### config.mk
export PLATFORM = ihp-sg13g2
export DESIGN_NAME = span_load_sequencer
export DESIGN_NICKNAME = d
export VERILOG_FILES = /design/src/rtl/span_load_sequencer.sv
export SDC_FILE = /design/constraint.sdc
export NUM_CORES = 1
export LEC_CHECK = 0
export ABC_AREA = 0
export BUFFER_PORTS_ARGS = -buffer_cell sg13g2_buf_2
export CAP_MARGIN = 5
export CORE_MARGIN = 30
export CORE_UTILIZATION = 55
export CTS_BUF_LIST = sg13g2_buf_8
export CTS_CLUSTER_DIAMETER = 120
export DETAILED_ROUTE_END_ITERATION = 8
export HOLD_SLACK_MARGIN = 0.12
export PLACE_DENSITY_LB_ADDON = 0.2
export SKIP_CTS_REPAIR_TIMING = 1
export SYNTH_ARGS = -nofsm -noshare
export SYNTH_HDL_FRONTEND = slang
export SYNTH_SLANG_ARGS = --single-unit
### constraint.sdc
create_clock -name clk -period 1.6 [get_ports clk]
set_input_delay 0.16 -clock clk [delete_from_list [all_inputs] [get_ports clk]]
set_output_delay 0.16 -clock clk [all_outputs]
set_load 0.02 [all_outputs]
### src/rtl/span_load_sequencer.sv
// Streams one set of SPAN/CME parameter words from a parameter RAM into span_cme,
// waits out the compute latency, reads the result back and offers it on valid/ready.
module span_load_sequencer #(
  parameter int NUM_WORDS      = 34,
  parameter int DATA_W         = 16,
  parameter int ADDR_W         = 10,
  parameter int OFF_W          = 6,
  parameter int COMPUTE_CYCLES = 200,
  parameter int RESULT_OFF     = 0
) (
  input  logic              clk,
  input  logic              reset,
  input  logic              start,
  input  logic [ADDR_W-1:0] base_addr,
  input  logic              abort,
  output logic              busy,
  output logic              start_ignored,
  output logic              mem_rd,
  output logic [ADDR_W-1:0] mem_addr,
  input  logic [DATA_W-1:0] mem_rdata,
  output logic              cme_chipselect,
  output logic              cme_write,
  output logic              cme_read,
  output logic [OFF_W-1:0]  cme_offset,
  output logic [DATA_W-1:0] cme_writeData,
  input  logic [DATA_W-1:0] cme_readData,
  output logic              res_valid,
  output logic [DATA_W-1:0] res_data,
  input  logic              res_ready
);

  localparam int K_W = $clog2(NUM_WORDS + 1);
  localparam int W_W = $clog2(COMPUTE_CYCLES + 1);

  typedef enum logic [2:0] {
    S_IDLE,
    S_LOAD,
    S_WAIT,
    S_RD,
    S_CAP,
    S_RESULT
  } state_t;

  state_t             state_reg, state_next;
  logic [K_W-1:0]     k_reg, k_next;
  logic [W_W-1:0]     wait_reg, wait_next;
  logic [ADDR_W-1:0]  base_reg, base_next;

  logic               busy_reg, busy_next;
  logic               start_ignored_reg, start_ignored_next;
  logic               mem_rd_reg, mem_rd_next;
  logic [ADDR_W-1:0]  mem_addr_reg, mem_addr_next;
  logic               cs_reg, cs_next;
  logic               wr_reg, wr_next;
  logic               rd_reg, rd_next;
  logic [OFF_W-1:0]   offset_reg, offset_next;
  logic [DATA_W-1:0]  wdata_reg, wdata_next;
  logic               res_valid_reg, res_valid_next;
  logic [DATA_W-1:0]  res_data_reg, res_data_next;

  always_comb begin
    state_next         = state_reg;
    k_next             = k_reg;
    wait_next          = wait_reg;
    base_next          = base_reg;
    mem_rd_next        = 1'b0;
    mem_addr_next      = mem_addr_reg;
    cs_next            = 1'b0;
    wr_next            = 1'b0;
    rd_next            = 1'b0;
    offset_next        = offset_reg;
    wdata_next         = wdata_reg;
    res_valid_next     = res_valid_reg;
    res_data_next      = res_data_reg;
    start_ignored_next = start && (state_reg != S_IDLE);

    case (state_reg)
      S_IDLE: begin
        if (start) begin
          // Word 0 is requested on the accepting edge so the RAM pipeline starts at once.
          state_next    = S_LOAD;
          k_next        = '0;
          base_next     = base_addr;
          mem_rd_next   = 1'b1;
          mem_addr_next = base_addr;
        end
      end
      S_LOAD: begin
        k_next = k_reg + K_W'(1);
        if (k_reg != '0) begin
          cs_next     = 1'b1;
          wr_next     = 1'b1;
          offset_next = OFF_W'(k_reg - K_W'(1));
          wdata_next  = mem_rdata;
        end
        if (k_reg < K_W'(NUM_WORDS - 1)) begin
          mem_rd_next   = 1'b1;
          mem_addr_next = base_reg + ADDR_W'(k_reg) + ADDR_W'(1);
        end
        if (k_reg == K_W'(NUM_WORDS)) begin
          state_next = S_WAIT;
          k_next     = '0;
          wait_next  = '0;
        end
      end
      S_WAIT: begin
        // The first WAIT cycle still shows the last load write, so the idle gap on
        // the bus is exactly COMPUTE_CYCLES before the result read appears.
        wait_next = wait_reg + W_W'(1);
        if (wait_reg == W_W'(COMPUTE_CYCLES)) begin
          state_next  = S_RD;
          wait_next   = '0;
          cs_next     = 1'b1;
          rd_next     = 1'b1;
          offset_next = OFF_W'(RESULT_OFF);
        end
      end
      S_RD: begin
        state_next = S_CAP;
      end
      S_CAP: begin
        res_data_next  = cme_readData;
        res_valid_next = 1'b1;
        state_next     = S_RESULT;
      end
      S_RESULT: begin
        if (res_ready) begin
          res_valid_next = 1'b0;
          state_next     = S_IDLE;
        end
      end
      default: begin
        state_next = S_IDLE;
      end
    endcase

    if (abort) begin
      state_next     = S_IDLE;
      k_next         = '0;
      wait_next      = '0;
      mem_rd_next    = 1'b0;
      cs_next        = 1'b0;
      wr_next        = 1'b0;
      rd_next        = 1'b0;
      res_valid_next = 1'b0;
    end

    busy_next = (state_next != S_IDLE);
  end

  always_ff @(posedge clk or negedge reset) begin
    if (!reset) begin
      state_reg         <= S_IDLE;
      k_reg             <= '0;
      wait_reg          <= '0;
      base_reg          <= '0;
      busy_reg          <= 1'b0;
      start_ignored_reg <= 1'b0;
      mem_rd_reg        <= 1'b0;
      mem_addr_reg      <= '0;
      cs_reg            <= 1'b0;
      wr_reg            <= 1'b0;
      rd_reg            <= 1'b0;
      offset_reg        <= '0;
      wdata_reg         <= '0;
      res_valid_reg     <= 1'b0;
      res_data_reg      <= '0;
    end else begin
      state_reg         <= state_next;
      k_reg             <= k_next;
      wait_reg          <= wait_next;
      base_reg          <= base_next;
      busy_reg          <= busy_next;
      start_ignored_reg <= start_ignored_next;
      mem_rd_reg        <= mem_rd_next;
      mem_addr_reg      <= mem_addr_next;
      cs_reg            <= cs_next;
      wr_reg            <= wr_next;
      rd_reg            <= rd_next;
      offset_reg        <= offset_next;
      wdata_reg         <= wdata_next;
      res_valid_reg     <= res_valid_next;
      res_data_reg      <= res_data_next;
    end
  end

  assign busy           = busy_reg;
  assign start_ignored  = start_ignored_reg;
  assign mem_rd         = mem_rd_reg;
  assign mem_addr       = mem_addr_reg;
  assign cme_chipselect = cs_reg;
  assign cme_write      = wr_reg;
  assign cme_read       = rd_reg;
  assign cme_offset     = offset_reg;
  assign cme_writeData  = wdata_reg;
  assign res_valid      = res_valid_reg;
  assign res_data       = res_data_reg;

endmodule

Yosys cells after proc, flatten, opt, wreduce, memory -nomap -nowiden
Cells that the tools add are included.
{ "classes": {"add_sub_neg": 5, "n_eq_ne": 14, "magnitude_cmp": 1, "n_mux": 35, "n_reduce_logical": 17} }
{ "ops": {"columns": ["op", "count"], "rows": [
  ["$mux 6", 5],
  ["$mux 8", 3],
  ["$pmux 6 s2", 2],
  ["$mux 10", 2],
  ["$pmux 10 s2", 1],
  ["$pmux 3 s6", 1],
  ["$pmux 8 s2", 1],
  ["$mux 3", 5],
  ["$reduce_bool 3->1", 5],
  ["$mux 1", 12],
  ["$add 10x1->10 const B", 1],
  ["$add 10x6->10", 1],
  ["$reduce_and 2->1", 5],
  ["$ne 3x3->1 const B", 3],
  ["$add 8x1->8 const B", 1],
  ["$eq 8x8->1 const B", 1],
  ["$ne 2x2->1 const B", 4],
  ["$add 6x1->6 const B", 1],
  ["$eq 3x2->1 const B", 2],
  ["$eq 3x3->1 const B", 2],
  ["$eq 6x6->1 const B", 1],
  ["$lt 6x6->1 const B", 1],
  ["$pmux 1 s2", 3],
  ["$reduce_and 3->1", 2],
  ["other kinds (6)", 7]
]} }
{ "word_totals": {"output_inout_bits": 55, "reg_bits": 82, "wordCells": 87, "in_bits": 47} }

Logic depth before layout (Yosys ltp)
Gate-level depths: netlist of run 1.
{ "depth": {"depth_word": 5, "mapped_depth": 10, "mapped_depth_nobuf": 7} }

Least setup slack after synthesis of run 1
No wires, ideal clock.
{ "synth_path": {"path_type": "reg2reg", "from": "reg k_reg[2]", "to": "reg offset_reg[0] (netlist: cme_offset[0])", "path_slack_ps": 464, "arrival_time_ps": 1007, "n_path_buf": 3, "setup_time_ps": 129, "synth_period_minus_slack_ps": 1136, "stages_incl_launch_ff": 10, "cell_sequence": "dfrbpq_1 buf_8 nor4_2 nand2b_2 o21ai_1 buf_2 and2_1 buf_2 nand2_1 o21ai_1"} }
{ "synth_between": {"elab_chain_len": 3} }
{ "synth_rtl": {"columns": ["item", "line", "rtl"], "rows": [
  ["start: declaration", "45", "logic [K_W-1:0] k_reg, k_next;"],
  ["start signal: assignment", "170", "k_reg <= k_next;"],
  ["$reduce_bool 6->1", "90", "if (k_reg != '0) begin"],
  ["$ne 2x2->1 (no source line)", null, null],
  ["$reduce_and 3->1 (no source line)", null, null],
  ["end signal: assignment", "180", "offset_reg <= offset_next;"],
  ["end: declaration", "56", "logic [OFF_W-1:0] offset_reg, offset_next;"]
]} }
No other way between the ends.
A chain may end at the register's enable or synchronous reset.

Worst setup path after layout of run 1
{ "layout_path": {"from": "reg k_reg[0]", "to": "reg wdata_reg[4] (netlist: cme_writeData[4])"} }
{ "layout_between": {"elab_chain_len": 2} }
{ "layout_rtl": {"columns": ["item", "line", "rtl"], "rows": [
  ["$reduce_bool 6->1", "90", null],
  ["$reduce_and 2->1 (no source line)", null, null],
  ["end signal: assignment", "181", "wdata_reg <= wdata_next;"],
  ["end: declaration", "57", "logic [DATA_W-1:0] wdata_reg, wdata_next;"]
]} }
No other way between the ends.

==> impl_metrics.py, run 1 <==
metrics = {
    "run_status": {
        "status": "finished with violations",
        "violations": "max-fanout violations",
    },
    "synthesis": {
        "synth_area_mm2": 0.00726,
        "muxShareOfSynthArea": 0.115,
        "synth-warning-count": 1,
        "synth.ff_latch_count": 82,
        "synth-simple-area-share": 0.162,
        "synthFlopType": "dfrbpq_1",
        "syn-num-nets": 428,
        "postSynthCellCount": 381,
        "synth-seq-area-share": 0.553,
        "yosysUniqueCellTypes": 31,
        "synth_comb_area_leader": "simple AND/OR/NAND/NOR gates",
        "synth-xor-area-share": 0.0300,
        "synth_compound_area_frac": 0.0949,
        "avgSynthCellArea_um2": 19.1,
    },
    "sta": {
        "final-max-slew-violation-count": 0,
        "fmax_ghz": 0.726,
        "timing.setup.tns_ps": 0,
        "fin_crit_ps": 1380,
        "hold_slack_ps": 122,
        "finalSetupViolCount": 0,
        "tightest_slew_ps": 257,
        "fanout_violations": 1,
        "max_slew_margin": 0.898,
        "fin_ws_ps": 222,
        "finalHoldViolCount": 0,
        "rsz0062_at_grt": "false",
        "fin_crit_sh": 0.861,
        "finClkSkew_ps": 3.87,
    },
    "job": {
        "maxCapViolCount": 0,
    },
    "clocking": {
        "htree_levels": 4,
        "clockBufferDepth": 2,
        "path_clk_slew_ps": 30,
        "cts_tree": "done",
        "clockRootBuffer": "buf_8",
        "cts.sinks": 82,
        "cts_buffers": 17,
        "clkLatencyLatePin_ps": 230,
    },
    "power_and_ir_drop": {
        "p_int_mw": 4.39,
        "clkPwrFrac": 0.244,
        "net-switching-power_mw": 1.13,
        "seq_power_share": 0.596,
        "switching_share": 0.205,
        "p_leak_nw": 306,
        "power_density_mw_per_mm2": 602,
        "ir_drop_uv": 7470,
        "comb_power_share": 0.160,
    },
    "routing": {
        "num_vias": 3241,
        "ant_nets": 0,
        "drc": 0,
        "drt_first_iter_violations": 100,
        "wl_metal4_um": 216,
        "route.layer.metal2.wl_um": 7900,
        "wire_per_inst_um": 26.6,
        "vias_per_cell": 5.82,
        "dr.pass1.iters": 4,
        "route.metal3.wl_um": 6710,
        "postRouteWirelength_um": 14800,
    },
    "placed_design": {
        "post-place-ws_ps": 212,
        "dpl.hpwl_um": 11500,
        "numPortBuffers": 101,
        "gp_congestion": 0.556,
    },
    "worst_setup_path": {
        "regToRegSetupSlack_ps": 220,
        "worst_ep_arrival_time_ps": 1480,
        "path_class": "reg2reg",
        "r2r_cells": 6,
        "cp.required_ps": 1710,
        "r2r-start": "k_reg[0]",
        "cp-start-kind": "register",
        "r2r-end": "cme_writeData[4]",
        "worst-path-max-fanout": 8,
        "end_kind": "register",
    },
    "hold_path": {
        "hold_path_depth": 2,
        "min_to": "k_reg[5]",
        "hold_class": "in2reg",
        "min_from": "abort",
    },
    "die": {
        "num_rows": 30,
        "initial_core_util": 0.561,
        "dieArea_mm2": 0.0306,
        "core_area_mm2": 0.0130,
        "die_w_um": 175,
        "n_tap_cell": 0,
        "die_h_um": 175,
        "io_pins": 102,
    },
    "final_layout": {
        "final_common_cell": "buf_2",
        "fin_nets": 592,
        "diodes": 0,
        "area_delta_synth_final_pct": 26.1,
        "final_util": 0.707,
        "nFillCells": 581,
        "drive_above_1_share": 0.235,
        "layout_common_cells": "buf_2 (105), dfrbpq_1 (82), mux2_1 (46), o21ai_1 (46), nand2_1 (39)",
    },
    "global_route": {
        "grt_pass1_wl_um": 22200,
        "antenna_found_initial": 0,
        "grt_pass1_vias": 3243,
        "grt_remaining_overflow": 0,
        "grt_max_degree": 17,
        "track_usage": 0.0639,
    },
}
[cell usage after synthesis, types with 2 or more instances]
cell      count  area (um2)
dfrbpq_1     82        4020
mux2_1       46         835
o21ai_1      46         417
nand2_1      39         283
nor2_1       26         189
a21oi_1      17         154
and2_1       13         118
buf_2        12         109
xnor2_1      12         174
nand3_1      11        99.8
nor3_1       11        99.8
nor2b_1      10        90.7
a22oi_1       7        75.9
or2_1         7        63.5
buf_4         5        72.6
nor2_2        5        54.4
buf_1         4        29.0
buf_8         4        94.3
inv_1         4        21.8
nand4_1       4        43.5
xor2_1        3        43.5
and3_1        2        25.4
nand2b_1      2        18.1
nor4_2        2        43.5
[power groups by stage]
stage          Sequential (mW)  Combinational (mW)  Clock (mW)
6_report                  3.29               0.881        1.34
4_1_cts                   3.29               0.846        1.37
3_3_place_gp              3.30               0.823           0
3_5_place_dp              3.31               0.840           0
2_1_floorplan             3.44               0.344           0
5_1_grt                   3.32               0.966        1.45
[how the worst max path moves through the flow]
stage | slack [ps] | to | cells after the start | start
after floorplan | 460 | cme_offset[0] | 9 | k_reg[2]
after global placement | 270 | cme_writeData[4] | 6 | k_reg[0]
after detailed placement | 210 | cme_writeData[4] | 6 | k_reg[0]
after CTS | 210 | cme_writeData[4] | 6 | k_reg[0]
after global routing | 120 | cme_writeData[2] | 6 | k_reg[0]
final | 220 | cme_writeData[4] | 6 | k_reg[0]
[logic make-up (layout without fill, tap and decap cells)]
family	count (synthesis)	count (layout)
AND/OR/NAND/NOR	136	136
flip-flops	82	82
AO/OA/AOI/OAI	73	73
multiplexers	46	46
buffers and inverters	29	205
XOR/XNOR	15	15
[metrics by stage]
step                cells  power, mW  cell area (um2)
floorplan             381       3.79             7260
global placement      493       4.13             8140
detailed placement    493       4.15             8140
CTS                   524       5.51             8620
global route          557       5.73             9160
finish                557       5.52             9160
[worst max-delay path: stages, from the launching register on]
cell and delay [ps]:
dfrbpq_1 260, nor4_2 220, nand2b_2 110, o21ai_1 100
buf_2 140, buf_1 220, mux2_1 210
[layout make-up]
type,instances,area (um2),share of cell area
Sequential cell,82,4020,0.439
Multi-Input combinational cell,270,2920,0.319
Timing Repair Buffer,170,1720,0.188
Clock buffer,17,401,0.0438
Clock inverter,14,76.2,0.00832
Inverter,4,21.8,0.00238
[routing by layer]
metal   track usage  vias up  share of wire
Metal5            0        -        0.00074
Metal4            0        2          0.015
Metal3        0.106       40           0.45
Metal2        0.155     1482           0.53
Metal1            -     1717              -
No activity file was read; power rests on OpenSTA's default activity.
==> run 2: changes to the inputs <==
ABC_AREA = 1   (was 0)
CTS_CLUSTER_SIZE = 4   (was not set)
==> run 2 against run 1 <==
The flow still finishes with violations (max-fanout violations); combinational power rose by 9.8%; non-clock buffer count fell by 24; die area fell by 3.9%; clock skew rose by 0.75 ps; clock power barely moved; first-iteration DRC count rose by 56%; critical path depth rose by 7.
==> impl_metrics.py, run 2 <==
metrics = {
    "synthesis": {
        "postSynthCellCount": 378,
        "synthTopCellsByCount": "dfrbpq_1 (82), inv_1 (50), nand2_1 (49)",
        "yosys-top-cells-area": "dfrbpq_1 (59%), mux2_1 (9.3%), nand2_1 (5.2%)",
        "synthFlopType": "dfrbpq_1",
        "yosysUniqueCellTypes": 28,
        "synth.ff_latch_count": 82,
        "synth_most_common_cell": "dfrbpq_1",
        "synth_area_mm2": 0.00684,
        "synth-warning-count": 1,
        "yosysTopAreaCellShare": 0.587,
        "syn-num-nets": 425,
        "synth-seq-area-share": 0.587,
        "avgSynthCellArea_um2": 18.1,
        "synth_top_cell_by_area": "dfrbpq_1",
    },
    "routing": {
        "drt_first_iter_violations": 156,
        "wire_per_inst_um": 26.5,
        "ant_nets": 0,
        "dr.pass1.iters": 4,
        "num_vias": 3033,
        "vias_per_cell": 5.55,
        "drc": 0,
        "postRouteWirelength_um": 14500,
    },
    "final_layout": {
        "drive_above_1_share": 0.275,
        "fin_nets": 581,
        "nFillCells": 561,
        "final_common_cell": "buf_2",
        "area_delta_synth_final_pct": 25.6,
        "layout_common_cells": "buf_2 (103), dfrbpq_1 (81), inv_1 (64)",
        "diodes": 0,
        "final_util": 0.706,
    },
    "sta": {
        "fmax_ghz": 0.703,
        "fanout_violations": 1,
        "finalHoldViolCount": 0,
        "timing.setup.tns_ps": 0,
        "hold_slack_ps": 123,
        "fin_crit_ps": 1420,
        "fin_ws_ps": 178,
        "max_slew_margin": 0.877,
        "finalSetupViolCount": 0,
        "rsz0062_at_grt": "false",
        "finClkSkew_ps": 4.62,
        "fin_crit_sh": 0.889,
        "tightest_slew_ps": 308,
        "final-max-slew-violation-count": 0,
    },
    "clocking": {
        "htree_levels": 4,
        "clockRootBuffer": "buf_8",
        "cts.sinks": 82,
        "cts_buffers": 17,
        "path_clk_slew_ps": 30,
        "clkLatencyLatePin_ps": 230,
        "clockBufferDepth": 2,
        "cts_tree": "done",
    },
    "global_route": {
        "grt_pass1_wl_um": 20600,
        "grt_remaining_overflow": 0,
        "track_usage": 0.0632,
        "grt_max_degree": 17,
        "grt_pass1_vias": 3173,
        "antenna_found_initial": 0,
    },
    "die": {
        "dieArea_mm2": 0.0294,
        "die_h_um": 172,
        "core_area_mm2": 0.0122,
        "initial_core_util": 0.563,
        "die_w_um": 172,
        "n_tap_cell": 0,
        "io_pins": 102,
        "num_rows": 29,
    },
    "worst_setup_path": {
        "critPathSlowestCell": "dfrbpq_1",
        "path_class": "reg2reg",
        "critPathTopFamily": "simple AND/OR/NAND/NOR gates",
        "cp.required_ps": 1700,
        "worst_ep_arrival_time_ps": 1520,
        "end_kind": "register",
        "crit_chain": "nor2_2, nand4_1, nand2_2, inv_2, a21oi_2, nand2_2, nor2_2, nand2_2, nor2_2, nand2_2, inv_2, nor2_2, nor3_2",
        "cpPeakStageDelay_ps": 240,
        "cp-start-kind": "register",
        "worst-path-max-fanout": 6,
        "crit_buf_inv": 2,
    },
    "run_status": {
        "status": "finished with violations",
        "violations": "max-fanout violations",
    },
    "placed_design": {
        "dpl.hpwl_um": 11100,
        "numPortBuffers": 101,
        "gp_congestion": 0.553,
        "post-place-ws_ps": 159,
    },
    "power_and_ir_drop": {
        "power_density_mw_per_mm2": 665,
        "ir_drop_uv": 10100,
        "p_leak_nw": 282,
    },
    "job": {
        "maxCapViolCount": 0,
    },
    "hold_path": {
        "hold_class": "in2reg",
    },
}
==> run 2: layout make-up <==
type | instances | area (um2) | area share
Inverter | 54 | 305 | 0.0355
Sequential cell | 82 | 4020 | 0.468
Timing Repair Buffer | 146 | 1360 | 0.159
Multi-Input combinational cell | 233 | 2420 | 0.282
Clock inverter | 14 | 76.2 | 0.00888
Clock buffer | 17 | 401 | 0.0467
==> run 2: worst paths after layout <==
path	start	to	slack (ps)	depth (start not counted)
setup / recovery	k_reg[2]	wait_reg[7]	180	13
hold / removal	base_addr[3]	base_reg[3]	120	3
setup reg to reg	k_reg[2]	wait_reg[7]	180	13
hold reg to reg	cme_offset[0]	cme_offset[0]	290	2
max in group asynchronous	reset	cme_writeData[1]	980	3
min in group asynchronous	reset	mem_addr[2]	130	1
==> run 2: routing by layer <==
layer	track usage	vias to the layer above	routed length [um]	share of wire
Metal1	-	1618	-	-
Metal2	0.145	1377	7500	0.52
Metal3	0.111	38	6770	0.47
Metal4	0.000461	0	202	0.014
Metal5	0	-	0	0
==> run 2: worst register-to-register path, stage delays in order, from the launching register on <==
cell      delay (ps)
dfrbpq_1         240
nor2_2            80
nand4_1          210
nand2_2          110
inv_2             40
a21oi_2          110
nand2_2           70
nor2_2           100
nand2_2           70
nor2_2            70
nand2_2           60
inv_2             40
nor2_2            30
nor3_2            70
==> run 2: cell families (layout without fill, tap and decap cells) <==
family,count (synthesis),after routing,synth area share
simple gates,128,128,0.157
flops,82,82,0.587
buf+inv,63,231,0.0586
compound gates,62,62,0.0870
mux,35,35,0.0929
xor+xnor,8,8,0.0170
==> run 2: per-stage QoR <==
stage | instances | power [mW] | instance area (um2)
final | 546 | 5.71 | 8590
after global routing | 546 | 5.93 | 8590
after CTS | 533 | 5.72 | 8370
after detailed placement | 502 | 4.37 | 7890
after global placement | 502 | 4.35 | 7890
after floorplan | 378 | 3.90 | 6840
==> run 2: power breakdown <==
group / switching (mW) / internal [mW]
sequential: 0.137 / 3.26
clock: 0.546 / 0.799
combinational: 0.538 / 0.429
